$ cat src/rtl/freq_meter.sv
// Frequency counter: counts synchronized rising edges of meas_clk_i over a
// fixed window of GATE_CYCLES clk_i cycles and publishes the count on valid/ready.
module freq_meter #(
  parameter int GATE_CYCLES = 1000,
  parameter int COUNT_WIDTH = 16,
  parameter int SYNC_STAGES = 2
) (
  input  logic                   clk_i,
  input  logic                   arst_ni,
  input  logic                   meas_clk_i,
  input  logic                   enable_i,
  output logic [COUNT_WIDTH-1:0] count_o,
  output logic                   overflow_o,
  output logic                   overrun_o,
  output logic                   valid_o,
  input  logic                   ready_i
);

  localparam int TW = $clog2(GATE_CYCLES);
  localparam logic [TW-1:0] LAST = TW'(GATE_CYCLES - 1);

  typedef enum logic {IDLE, MEASURE} state_e;

  state_e                 state_q, state_d;
  logic [SYNC_STAGES-1:0] sync_q;
  logic                   hist_q;
  logic                   pulse;
  logic [TW-1:0]          timer_q, timer_d;
  logic [COUNT_WIDTH-1:0] cnt_q, cnt_d, cnt_inc;
  logic                   ovf_q, ovf_d, sat_hit;
  logic [COUNT_WIDTH-1:0] count_q, count_d;
  logic                   overflow_q, overflow_d;
  logic                   overrun_q, overrun_d;
  logic                   valid_q, valid_d;

  // Returns {saturation_hit, saturated_sum}; the counter sticks at all-ones.
  function automatic logic [COUNT_WIDTH:0] sat_add(input logic [COUNT_WIDTH-1:0] a,
                                                   input logic inc);
    if (inc && (&a)) return {1'b1, a};
    return {1'b0, a + COUNT_WIDTH'(inc)};
  endfunction

  assign pulse = sync_q[SYNC_STAGES-1] & ~hist_q;
  assign {sat_hit, cnt_inc} = sat_add(cnt_q, pulse);

  always_comb begin
    state_d    = state_q;
    timer_d    = timer_q;
    cnt_d      = cnt_q;
    ovf_d      = ovf_q;
    count_d    = count_q;
    overflow_d = overflow_q;
    overrun_d  = overrun_q;
    valid_d    = valid_q;
    if (valid_q && ready_i) valid_d = 1'b0;
    case (state_q)
      IDLE: begin
        timer_d = '0;
        cnt_d   = '0;
        ovf_d   = 1'b0;
        if (enable_i) state_d = MEASURE;
      end
      MEASURE: begin
        if (timer_q == LAST) begin
          // Window end publishes regardless of enable; a pending, unaccepted result is overrun.
          count_d    = cnt_inc;
          overflow_d = ovf_q | sat_hit;
          overrun_d  = valid_q & ~ready_i;
          valid_d    = 1'b1;
          timer_d    = '0;
          cnt_d      = '0;
          ovf_d      = 1'b0;
          if (!enable_i) state_d = IDLE;
        end else if (!enable_i) begin
          state_d = IDLE;
          timer_d = '0;
          cnt_d   = '0;
          ovf_d   = 1'b0;
        end else begin
          timer_d = timer_q + TW'(1);
          cnt_d   = cnt_inc;
          ovf_d   = ovf_q | sat_hit;
        end
      end
      default: state_d = IDLE;
    endcase
  end

  always_ff @(posedge clk_i or negedge arst_ni) begin
    if (!arst_ni) begin
      state_q    <= IDLE;
      sync_q     <= '0;
      hist_q     <= 1'b0;
      timer_q    <= '0;
      cnt_q      <= '0;
      ovf_q      <= 1'b0;
      count_q    <= '0;
      overflow_q <= 1'b0;
      overrun_q  <= 1'b0;
      valid_q    <= 1'b0;
    end else begin
      state_q    <= state_d;
      sync_q     <= {sync_q[SYNC_STAGES-2:0], meas_clk_i};
      hist_q     <= sync_q[SYNC_STAGES-1];
      timer_q    <= timer_d;
      cnt_q      <= cnt_d;
      ovf_q      <= ovf_d;
      count_q    <= count_d;
      overflow_q <= overflow_d;
      overrun_q  <= overrun_d;
      valid_q    <= valid_d;
    end
  end

  assign count_o    = count_q;
  assign overflow_o = overflow_q;
  assign overrun_o  = overrun_q;
  assign valid_o    = valid_q;

endmodule

$ cat config.mk
export PLATFORM = asap7
export DESIGN_NAME = freq_meter
export DESIGN_NICKNAME = d
export VERILOG_FILES = /design/src/rtl/freq_meter.sv
export SDC_FILE = /design/constraint.sdc
export NUM_CORES = 1
export LEC_CHECK = 0
export ABC_AREA = 1
export BUFFER_PORTS_ARGS = -buffer_cell BUFx2_ASAP7_75t_R
export CAP_MARGIN = 5
export CORE_MARGIN = 0.5
export CORE_UTILIZATION = 62
export CORNER = TC
export CTS_BUF_LIST = BUFx2_ASAP7_75t_R BUFx4_ASAP7_75t_R BUFx8_ASAP7_75t_R
export DETAILED_ROUTE_END_ITERATION = 8
export PLACE_DENSITY = 0.91
export SLEW_MARGIN = 20
export SYNTH_ARGS = -nofsm -noshare
export SYNTH_HDL_FRONTEND = slang
export SYNTH_SLANG_ARGS = --single-unit
$ cat constraint.sdc
# times in ps, capacitances in fF
create_clock -name clk_i -period 290 [get_ports clk_i]
set_input_delay 58 -clock clk_i [delete_from_list [all_inputs] [get_ports clk_i]]
set_output_delay 58 -clock clk_i [all_outputs]
set_load 3 [all_outputs]
==> reports/qor.yml, run 1 <==
status: "complete, no violations"
post_drt_wl_per_cell_um: 1.42
tns_ps: 0
worst_path_max_delay_cell: "DFFASRHQNx1"
rrSetupSlack_ps: 13
drive_above_1_share: 0.232
fillers: 326
start_util: 0.633
grt_overflow: 0
fp-row-count: 30
place_ws_ps: 21.0
syn_area_um2: 41.8
via_count: 2538
r2r_cells: 7
utilization: 0.727
finalClockSkew_ps: 8.24
drtAntennaViolNets: 0
worstMarginPinSlew_ps: 218
cts_tree: "done"
p_leak_nw: 32.7
core_area_um2: 66.0
required_ps: 332
finish.net_count: 374
drt_iter0_markers: 28
die_h_um: 9.21
critPathMaxFanout: 9
holdCritStartpoint: "meas_clk_i"
grt_use_total: 0.0954
max_freq_mhz: 3610
whs_ps: 8.96
grt_max_degree: 51
cp_data_arrival_time_ps: 319
finalCriticalPeriod_ps: 277
ys_ff_latch: 50
rr_endpoint: "timer_q[8]"
cts_setup_buffers: 0
worstSetupStartpointType: "flop"
fin_crit_sh: 0.954
cts-buffers-inserted: 5
firstDrtPassIters: 4
maxSlewViolCount: 0
multi_input_area_um2: 20.0
cap_violations: 0
io_buffer_count: 23
min_to: "sync_q[0]"
routabilityCongestion: 0.535
cellPowerDensity_nw_per_um2: 4610
insertion_delay_ps: 58
clkTransAtPathRegs_ps: 44
grt_pass1_wl_um: 1060
ys_seq_area_frac: 0.453
power.total_uw: 221
hold_viol_final: 0
root_buffer: "BUFx2"
reg2reg_from: "timer_q[0]"
fin_ws_ps: 13.3
hp-class: "in2reg"
syn_area_per_cell_um2: 0.145
syn_to_final_growth_pct: 14.7
hold_depth: 2
worst_setup_path_end_kind: "flop"
slew_headroom: 0.318
h-tree-depth: 2
syn_inst: 288
crit_path_cell_trace: "NOR2x2 -> AND2x4 -> NAND3x2 -> NAND2x1 -> BUFx6f -> AO21x1 -> NOR2x1"
design.portCount: 24
peakVddDrop_uv: 1770
grt_pass1_vias: 2440
wirelength_um: 611
cts_sinks: 50
setup_viol: 0
antennaDiodeCount: 0
synth_cell_type_count: 28
rsz0062_at_grt: "no"
yosys_warnings: 1
path_class: "reg2reg"
max_stage_delay_ps: 80
die_area_um2: 84.9
avgViaCountPerCell: 5.90
regArea_um2: 19.0
hpwlAfterDp_um: 489
clockBufferDepth: 2
drc: 0
dieWidth_um: 9.21
==> stage by stage <==
step           instance area [um2]  std cells
2_1_floorplan                 44.0        337
3_3_place_gp                  47.3        420
4_1_cts                       48.0        430
6_report                      48.0        430
5_1_grt                       48.0        430
3_5_place_dp                  47.3        420
==> flip-flops by register name, indices dropped and copies added (netlist names) <==
signal and cells:
cnt_q 16, count_o 16, hist_q 1, overflow_o 1
overrun_o 1, ovf_q 1, state_q 1, sync_q 2
timer_q 10, valid_o 1
==> synth_stat cells (all sizes together) <==
cell type / count / area share
BUF: 4 / 0.012
NAND3: 10 / 0.041
OR3: 1 / 0.0021
XNOR2: 3 / 0.012
AOI21: 22 / 0.061
OR4: 1 / 0.0024
NAND2: 31 / 0.076
NOR3: 2 / 0.0077
DFFASRHQN: 50 / 0.45
OA21: 8 / 0.020
AO21: 9 / 0.019
NOR2: 59 / 0.14
OAI21: 16 / 0.045
TIEHI: 1 / 0.0010
AND3: 6 / 0.015
INV: 51 / 0.056
AND2: 9 / 0.023
XOR2: 4 / 0.015
OR2: 1 / 0.0021
==> worst max path at each step <==
stage                     startpoint    endpoint  slack [ps]  cells after the start
final                     timer_q[0]  timer_q[8]          13                      7
after global routing      timer_q[0]  timer_q[8]           7                      7
after CTS                 timer_q[0]  timer_q[8]          15                      7
after detailed placement  timer_q[0]  timer_q[8]          21                      7
after global placement    timer_q[0]  timer_q[8]          28                      7
after floorplan           timer_q[0]  count_o[0]          39                      8
==> report_power, final <==
group	switching [mW]	total, mW	internal [mW]
Sequential	0.00147	0.117	0.116
Clock	0.0637	0.0848	0.0210
Combinational	0.0154	0.0196	0.00416
==> what timing repair did <==
action,in CTS,in global routing
setup endpoints to repair,0,0
hold endpoints to repair,2,0
hold buffers,2,0
resized for setup,0,0
==> cell usage in the layout, fill, tap and decap left out, types with 6 or more instances in the layout <==
| cell | instances |
|---|---|
| NOR2x1 | 50 |
| AND2x2 | 6 |
| OAI21x1 | 16 |
| AO21x1 | 9 |
| BUFx2 | 30 |
| NAND2x1 | 23 |
| INVx2 | 6 |
| INVx1 | 46 |
| NAND3x1 | 9 |
| DFFASRHQNx1 | 50 |
| AOI21x1 | 22 |
| NAND2x2 | 8 |
| TIEHIx1 | 50 |
| NOR2x2 | 9 |
| OA21x2 | 8 |
==> final cells by class <==
type	instances	share of cell area
Timing Repair Buffer	29	0.0465
Tap cell	60	0.0365
Tie cell	50	0.0456
Sequential cell	50	0.395
Inverter	51	0.0492
Clock inverter	3	0.00395
Multi-Input combinational cell	182	0.416
Clock buffer	5	0.00759
==> routing by layer <==
metal  wire (um)  track usage
M2           222        0.212
M4            37       0.0186
M6             0            0
M7             0            0
M5            19       0.0253
M3           332        0.207
==> critical path: cells and delay by family, from the launching register on <==
family | cells | cell delay [ps]
AOI/OAI and AO/OA | 1 | 26
buffers and inverters | 1 | 36
DFF | 1 | 80
and+or+nand+nor | 5 | 119
==> cells by family (layout without fill, tap and decap cells) <==
logic type / Yosys count / count (layout) / share of synthesized area
DFF: 50 / 50 / 0.453
buffers and inverters: 55 / 88 / 0.0687
AOI/OAI and AO/OA: 55 / 55 / 0.144
other: 1 / 50 / 0.00105
and+or+nand+nor: 120 / 120 / 0.306
xor gates and xnor gates: 7 / 7 / 0.0268
Note: power is estimated with default switching activity, not from simulation.
==> inputs of run 2 (changes only) <==
- CORE_MARGIN: 0.5 -> 1.5
- CORE_UTILIZATION: 62 -> 35
- PLACE_DENSITY: 0.91 -> 0.6
==> run 2 against run 1 <==
Clock-buffer cell count grew 1. Non-clock buffer count is 1 higher. Global-route usage is 5.0 points lower. Sequential power about the same. Worst hold slack improved by 5.6 ps. First-iteration DRC count decreased by 18%. Fmax up 6.7%. Via count down 1.1%. Register-to-register slack improved by 17 ps. Largest cell class unchanged.
==> reports/qor.yml, run 2 (same netlist as run 1, synthesis figures left out) <==
fin_area_um2: 48.8  # +1.7%
worstMarginPinSlew_ps: 159  # -59.6 ps
fillers: 620  # +90%
insertion_delay_ps: 59  # about the same
max_freq_mhz: 3860  # +6.7%
wl_m2_um: 275  # +24%
clkTransAtPathRegs_ps: 27  # -17 ps
hold_viol_final: 0  # unchanged
setup_viol: 0  # unchanged
syn_to_final_growth_pct: 16.7
final_cell_mix: "50 x NOR2x1, 50 x DFFASRHQNx1, 50 x TIEHIx1"
p_leak_nw: 33.0  # +1.1%
clockBufferDepth: 2  # unchanged
critPathMaxFanout: 6  # -3
wirelength_um: 682  # +12%
io_buffer_count: 23  # unchanged
dieWidth_um: 13.9  # +51%
peakVddDrop_uv: 2400  # +36%
rsz0062_at_grt: "no"
via_count: 2511  # -1.1%
placed_cells: 441  # +5.0%
cap_violations: 0  # unchanged
cts_resized: 0  # unchanged
fp-row-count: 40  # +33%
drt_iter0_markers: 23  # -18%
grt_use_total: 0.0453  # -0.0501
cts_sinks: 50  # unchanged
cts_setup_buffers: 0  # unchanged
grt_overflow: 0  # unchanged
cp_data_arrival_time_ps: 301  # -18 ps
finalClockSkew_ps: 4.17  # -4.07 ps
slew_headroom: 0.504  # +0.186
routabilityCongestion: 0.531  # -0.80%
tns_ps: 0  # unchanged
cts-buffers-inserted: 5  # unchanged
cts_tree: "done"
grt_max_degree: 51  # unchanged
holdBufCountCts: 2  # unchanged
hpwlAfterDp_um: 533  # +9.0%
grt_pass1_vias: 2416  # -0.98%
avgViaCountPerCell: 5.58  # -5.5%
placed_area_um2: 47.9  # +1.3%
cellPowerDensity_nw_per_um2: 5040  # +9.3%
start_util: 0.355  # -0.278
design.portCount: 24  # unchanged
dr_wl_m4_um: 30  # -19%
fin_crit_sh: 0.894  # -0.0599
status: "complete, no violations"
path_class: "reg2reg"
core_area_um2: 118  # +78%
hp-class: "in2reg"
h-tree-depth: 2  # unchanged
fin_cells: 450  # +4.7%
wl_m3_um: 353  # +6.3%
die_h_um: 13.9  # +51%
worst_setup_path_end_kind: "flop"
maxSlewViolCount: 0  # unchanged
antennaDiodeCount: 0  # unchanged
drc: 0  # unchanged
root_buffer: "BUFx4"
finalCriticalPeriod_ps: 259  # -17.4 ps
post_drt_wl_per_cell_um: 1.52  # +6.7%
finish.net_count: 375  # +0.27%
firstDrtPassIters: 2  # -2
drtAntennaViolNets: 0  # unchanged
required_ps: 332  # about the same
drive_above_1_share: 0.232  # unchanged
worstSetupStartpointType: "flop"
grt_pass1_wl_um: 1160  # +8.7%
die_area_um2: 194  # +130%
==> run 2: cell types whose count changed in the layout (fill, tap and decap cells not counted), sizes merged <==
cell / change
BUF: +2
INV: -2
==> run 2: worst paths after layout <==
path                             from         end  slack [ps]  cells past startpoint
max in group asynchronous     arst_ni      hist_q         218                      2
max reg2reg                timer_q[1]  timer_q[3]          31                      7
min reg2reg                 sync_q[0]   sync_q[1]          47                      1
min                        meas_clk_i   sync_q[0]          15                      2
min in group asynchronous     arst_ni  overflow_o          33                      2
max                        timer_q[1]  timer_q[3]          31                      7
==> run 2: cell type report <==
| type | instances | area [um2] | area share |
|---|---|---|---|
| Multi-Input combinational cell | 182 | 20.0 | 0.409 |
| Sequential cell | 50 | 19.0 | 0.388 |
| Inverter | 51 | 2.36 | 0.0484 |
| Tap cell | 80 | 2.33 | 0.0478 |
| Timing Repair Buffer | 30 | 2.26 | 0.0463 |
| Tie cell | 50 | 2.19 | 0.0448 |
| Clock buffer | 6 | 0.685 | 0.0140 |
| Clock inverter | 1 | 0.0729 | 0.00149 |
==> run 2: worst max-delay path, stage by stage, from the launching register on <==
cell,delay (ps)
DFFASRHQNx1,72
NOR2x2,24
AND2x4,26
NAND3x2,22
NAND2x1,28
BUFx3,32
AO21x1,25
NOR2x1,10
==> run 2: metal layers <==
metal | part of all wire | GRT usage | up-vias
M7 | 0 | 0 | -
M6 | 0 | 0 | 0
M5 | 0.034 | 0.0150 | 0
M4 | 0.044 | 0.0134 | 26
M3 | 0.52 | 0.0947 | 81
M2 | 0.40 | 0.0970 | 1409
M1 | - | - | 995
==> run 2: where the power goes <==
part	total (mW)	switching (mW)	internal, mW
Sequential	0.118	0.00147	0.116
Clock	0.109	0.0644	0.0445
Combinational	0.0196	0.0154	0.00419
Total	0.246	0.0813	0.165
==> run 2: metrics by stage <==
stage | total power [mW] | utilization | setup slack, ps | hold slack [ps]
4_1_cts | 0.250 | 0.414 | 30.2 | 12.7
2_1_floorplan | 0.134 | - | 39.1 | 36.8
3_5_place_dp | 0.141 | 0.407 | 31.7 | 49.1
3_3_place_gp | 0.141 | 0.407 | 32.1 | 48.0
5_1_grt | 0.258 | 0.414 | 17.4 | 10.6
6_report | 0.246 | 0.414 | 30.7 | 14.5
==> inputs of run 3 (changes only) <==
- BUFFER_PORTS_ARGS: -buffer_cell BUFx2_ASAP7_75t_R -> -buffer_cell BUFx3_ASAP7_75t_R
==> run 3 against run 2 <==
Register-to-register slack hardly changed. Routed wire length is 0.15% higher. Critical path type unchanged. Critical endpoint is now cnt_q[3]. Flip-flop and latch count is the same. Clock power down 6%.
==> reports/qor.yml, run 3 (same netlist as run 1, synthesis figures left out) <==
status: "complete, no violations"
insertion_delay_ps: 58  # about the same
finalClockSkew_ps: 3.74  # -0.427 ps
avgViaCountPerCell: 5.56  # -0.31%
setup_viol: 0  # unchanged
tns_ps: 0  # unchanged
drt_iter0_markers: 22  # -4.3%
io_buffer_count: 23  # unchanged
cellPowerDensity_nw_per_um2: 4900  # -2.9%
root_buffer: "BUFx4"
max_stage_delay_ps: 82  # +10 ps
wl_m3_um: 353  # unchanged
h-tree-depth: 2  # unchanged
routabilityCongestion: 0.527  # -0.62%
hp-class: "in2reg"
drive_above_1_share: 0.228  # -0.00417
placed_area_um2: 48.2  # +0.52%
grt_pass1_vias: 2504  # +3.6%
worstSetupStartpointType: "flop"
fp-row-count: 40  # unchanged
finalCriticalPeriod_ps: 261  # +1.45 ps
p_leak_nw: 34.3  # +3.7%
place_ws_ps: 32.7  # +1.06 ps
path_class: "reg2reg"
cts_tree: "done"
fin_ws_ps: 29.3  # -1.45 ps
hold_viol_final: 0  # unchanged
worst_setup_path_end_kind: "flop"
die_area_um2: 194  # unchanged
cts-buffers-inserted: 5  # unchanged
core_area_um2: 118  # unchanged
fillers: 626  # +0.97%
fin_cells: 448  # -0.44%
hpwlAfterDp_um: 533  # unchanged
start_util: 0.355  # unchanged
finish.net_count: 374  # -0.27%
required_ps: 340  # +8 ps
slew_headroom: 0.525  # +0.0205
via_count: 2492  # -0.76%
syn_to_final_growth_pct: 17.1
rsz0062_at_grt: "no"
grt_pass1_wl_um: 1170  # +1.0%
crit_top_cell: "NOR2x1"
dieWidth_um: 13.9  # unchanged
cts_sinks: 50  # unchanged
utilization: 0.416  # +0.00149
firstDrtPassIters: 3  # +1
grt_overflow: 0  # unchanged
clkTransAtPathRegs_ps: 26  # about the same
grt_use_total: 0.0456  # +0.000320
peakVddDrop_uv: 2210  # -8.0%
max_freq_mhz: 3840  # -0.56%
maxSlewViolCount: 0  # unchanged
crit_path_cell_trace: "NOR2x1 -> NAND2x1 -> NOR2x1 -> NAND2x2 -> NOR2x2 -> NOR2x1 -> NOR2x1"
fin_area_um2: 49.0  # +0.36%
design.portCount: 24  # unchanged
critPathMaxFanout: 6  # unchanged
clockBufferDepth: 2  # unchanged
cp_data_arrival_time_ps: 311  # +10 ps
rrSetupSlack_ps: 29  # about the same
drtAntennaViolNets: 0  # unchanged
power.total_uw: 240  # -2.5%
die_h_um: 13.9  # unchanged
final_cell_mix: "50 x NOR2x1, 50 x DFFASRHQNx1, 50 x TIEHIx1"
placed_cells: 440  # -0.23%
worstMarginPinSlew_ps: 152  # -6.57 ps
cts_setup_buffers: 0  # unchanged
drc: 0  # unchanged
dr_wl_m4_um: 24  # -20%
antennaDiodeCount: 0  # unchanged
cap_violations: 0  # unchanged
worst_path_max_delay_cell: "DFFASRHQNx1"
wirelength_um: 683  # +0.15%
path_delay_family: "simple AND/OR/NAND/NOR gates"
wl_m2_um: 279  # +1.5%
whs_ps: 14.8  # +0.271 ps
grt_max_degree: 51  # unchanged
fin_crit_sh: 0.899  # +0.00500
post_drt_wl_per_cell_um: 1.52  # +0.59%
path_buf_inv: 0  # -1
## run 3: final cells by class
class	instances	area, um2	share of cell area
multi-input cells	182	20.0	0.407
flip-flops and latches	50	19.0	0.387
inverters	51	2.36	0.0482
well taps	80	2.33	0.0476
tie cells	50	2.19	0.0446
repair buffers	29	2.51	0.0512
clock buffers	6	0.685	0.0140
## run 3: per-layer routing
layer | global-route usage | vias up | part of all wire
M2 | 0.0984 | 1413 | 0.41
M4 | 0.0130 | 26 | 0.035
M3 | 0.0946 | 61 | 0.52
M7 | 0 | - | 0
M5 | 0.0159 | 0 | 0.038
M1 | - | 992 | -
M6 | 0 | 0 | 0
## run 3: report_power, final
part           leakage [nW]  total, mW  internal, mW  switching (mW)
Combinational          26.2     0.0196       0.00426          0.0153
Sequential             7.25      0.118         0.116         0.00149
Clock                 0.836      0.103        0.0431          0.0595
## run 3: repair_timing
| item | in CTS | in global routing |
|---|---|---|
| resized for setup | 0 | 0 |
| endpoints found under the setup margin | 0 | 0 |
| endpoints found under the hold margin | 2 | 0 |
| hold buffers | 2 | 0 |
## run 3: path summary, 6_finish.rpt
path / from / to / cells after the start
worst max-delay path: cnt_q[11] / cnt_q[3] / 7
worst min-delay path: enable_i / state_q / 2
worst max register to register: cnt_q[11] / cnt_q[3] / 7
worst min register to register: sync_q[0] / sync_q[1] / 1
max in group asynchronous: arst_ni / cnt_q[8] / 1
min in group asynchronous: arst_ni / count_o[15] / 1
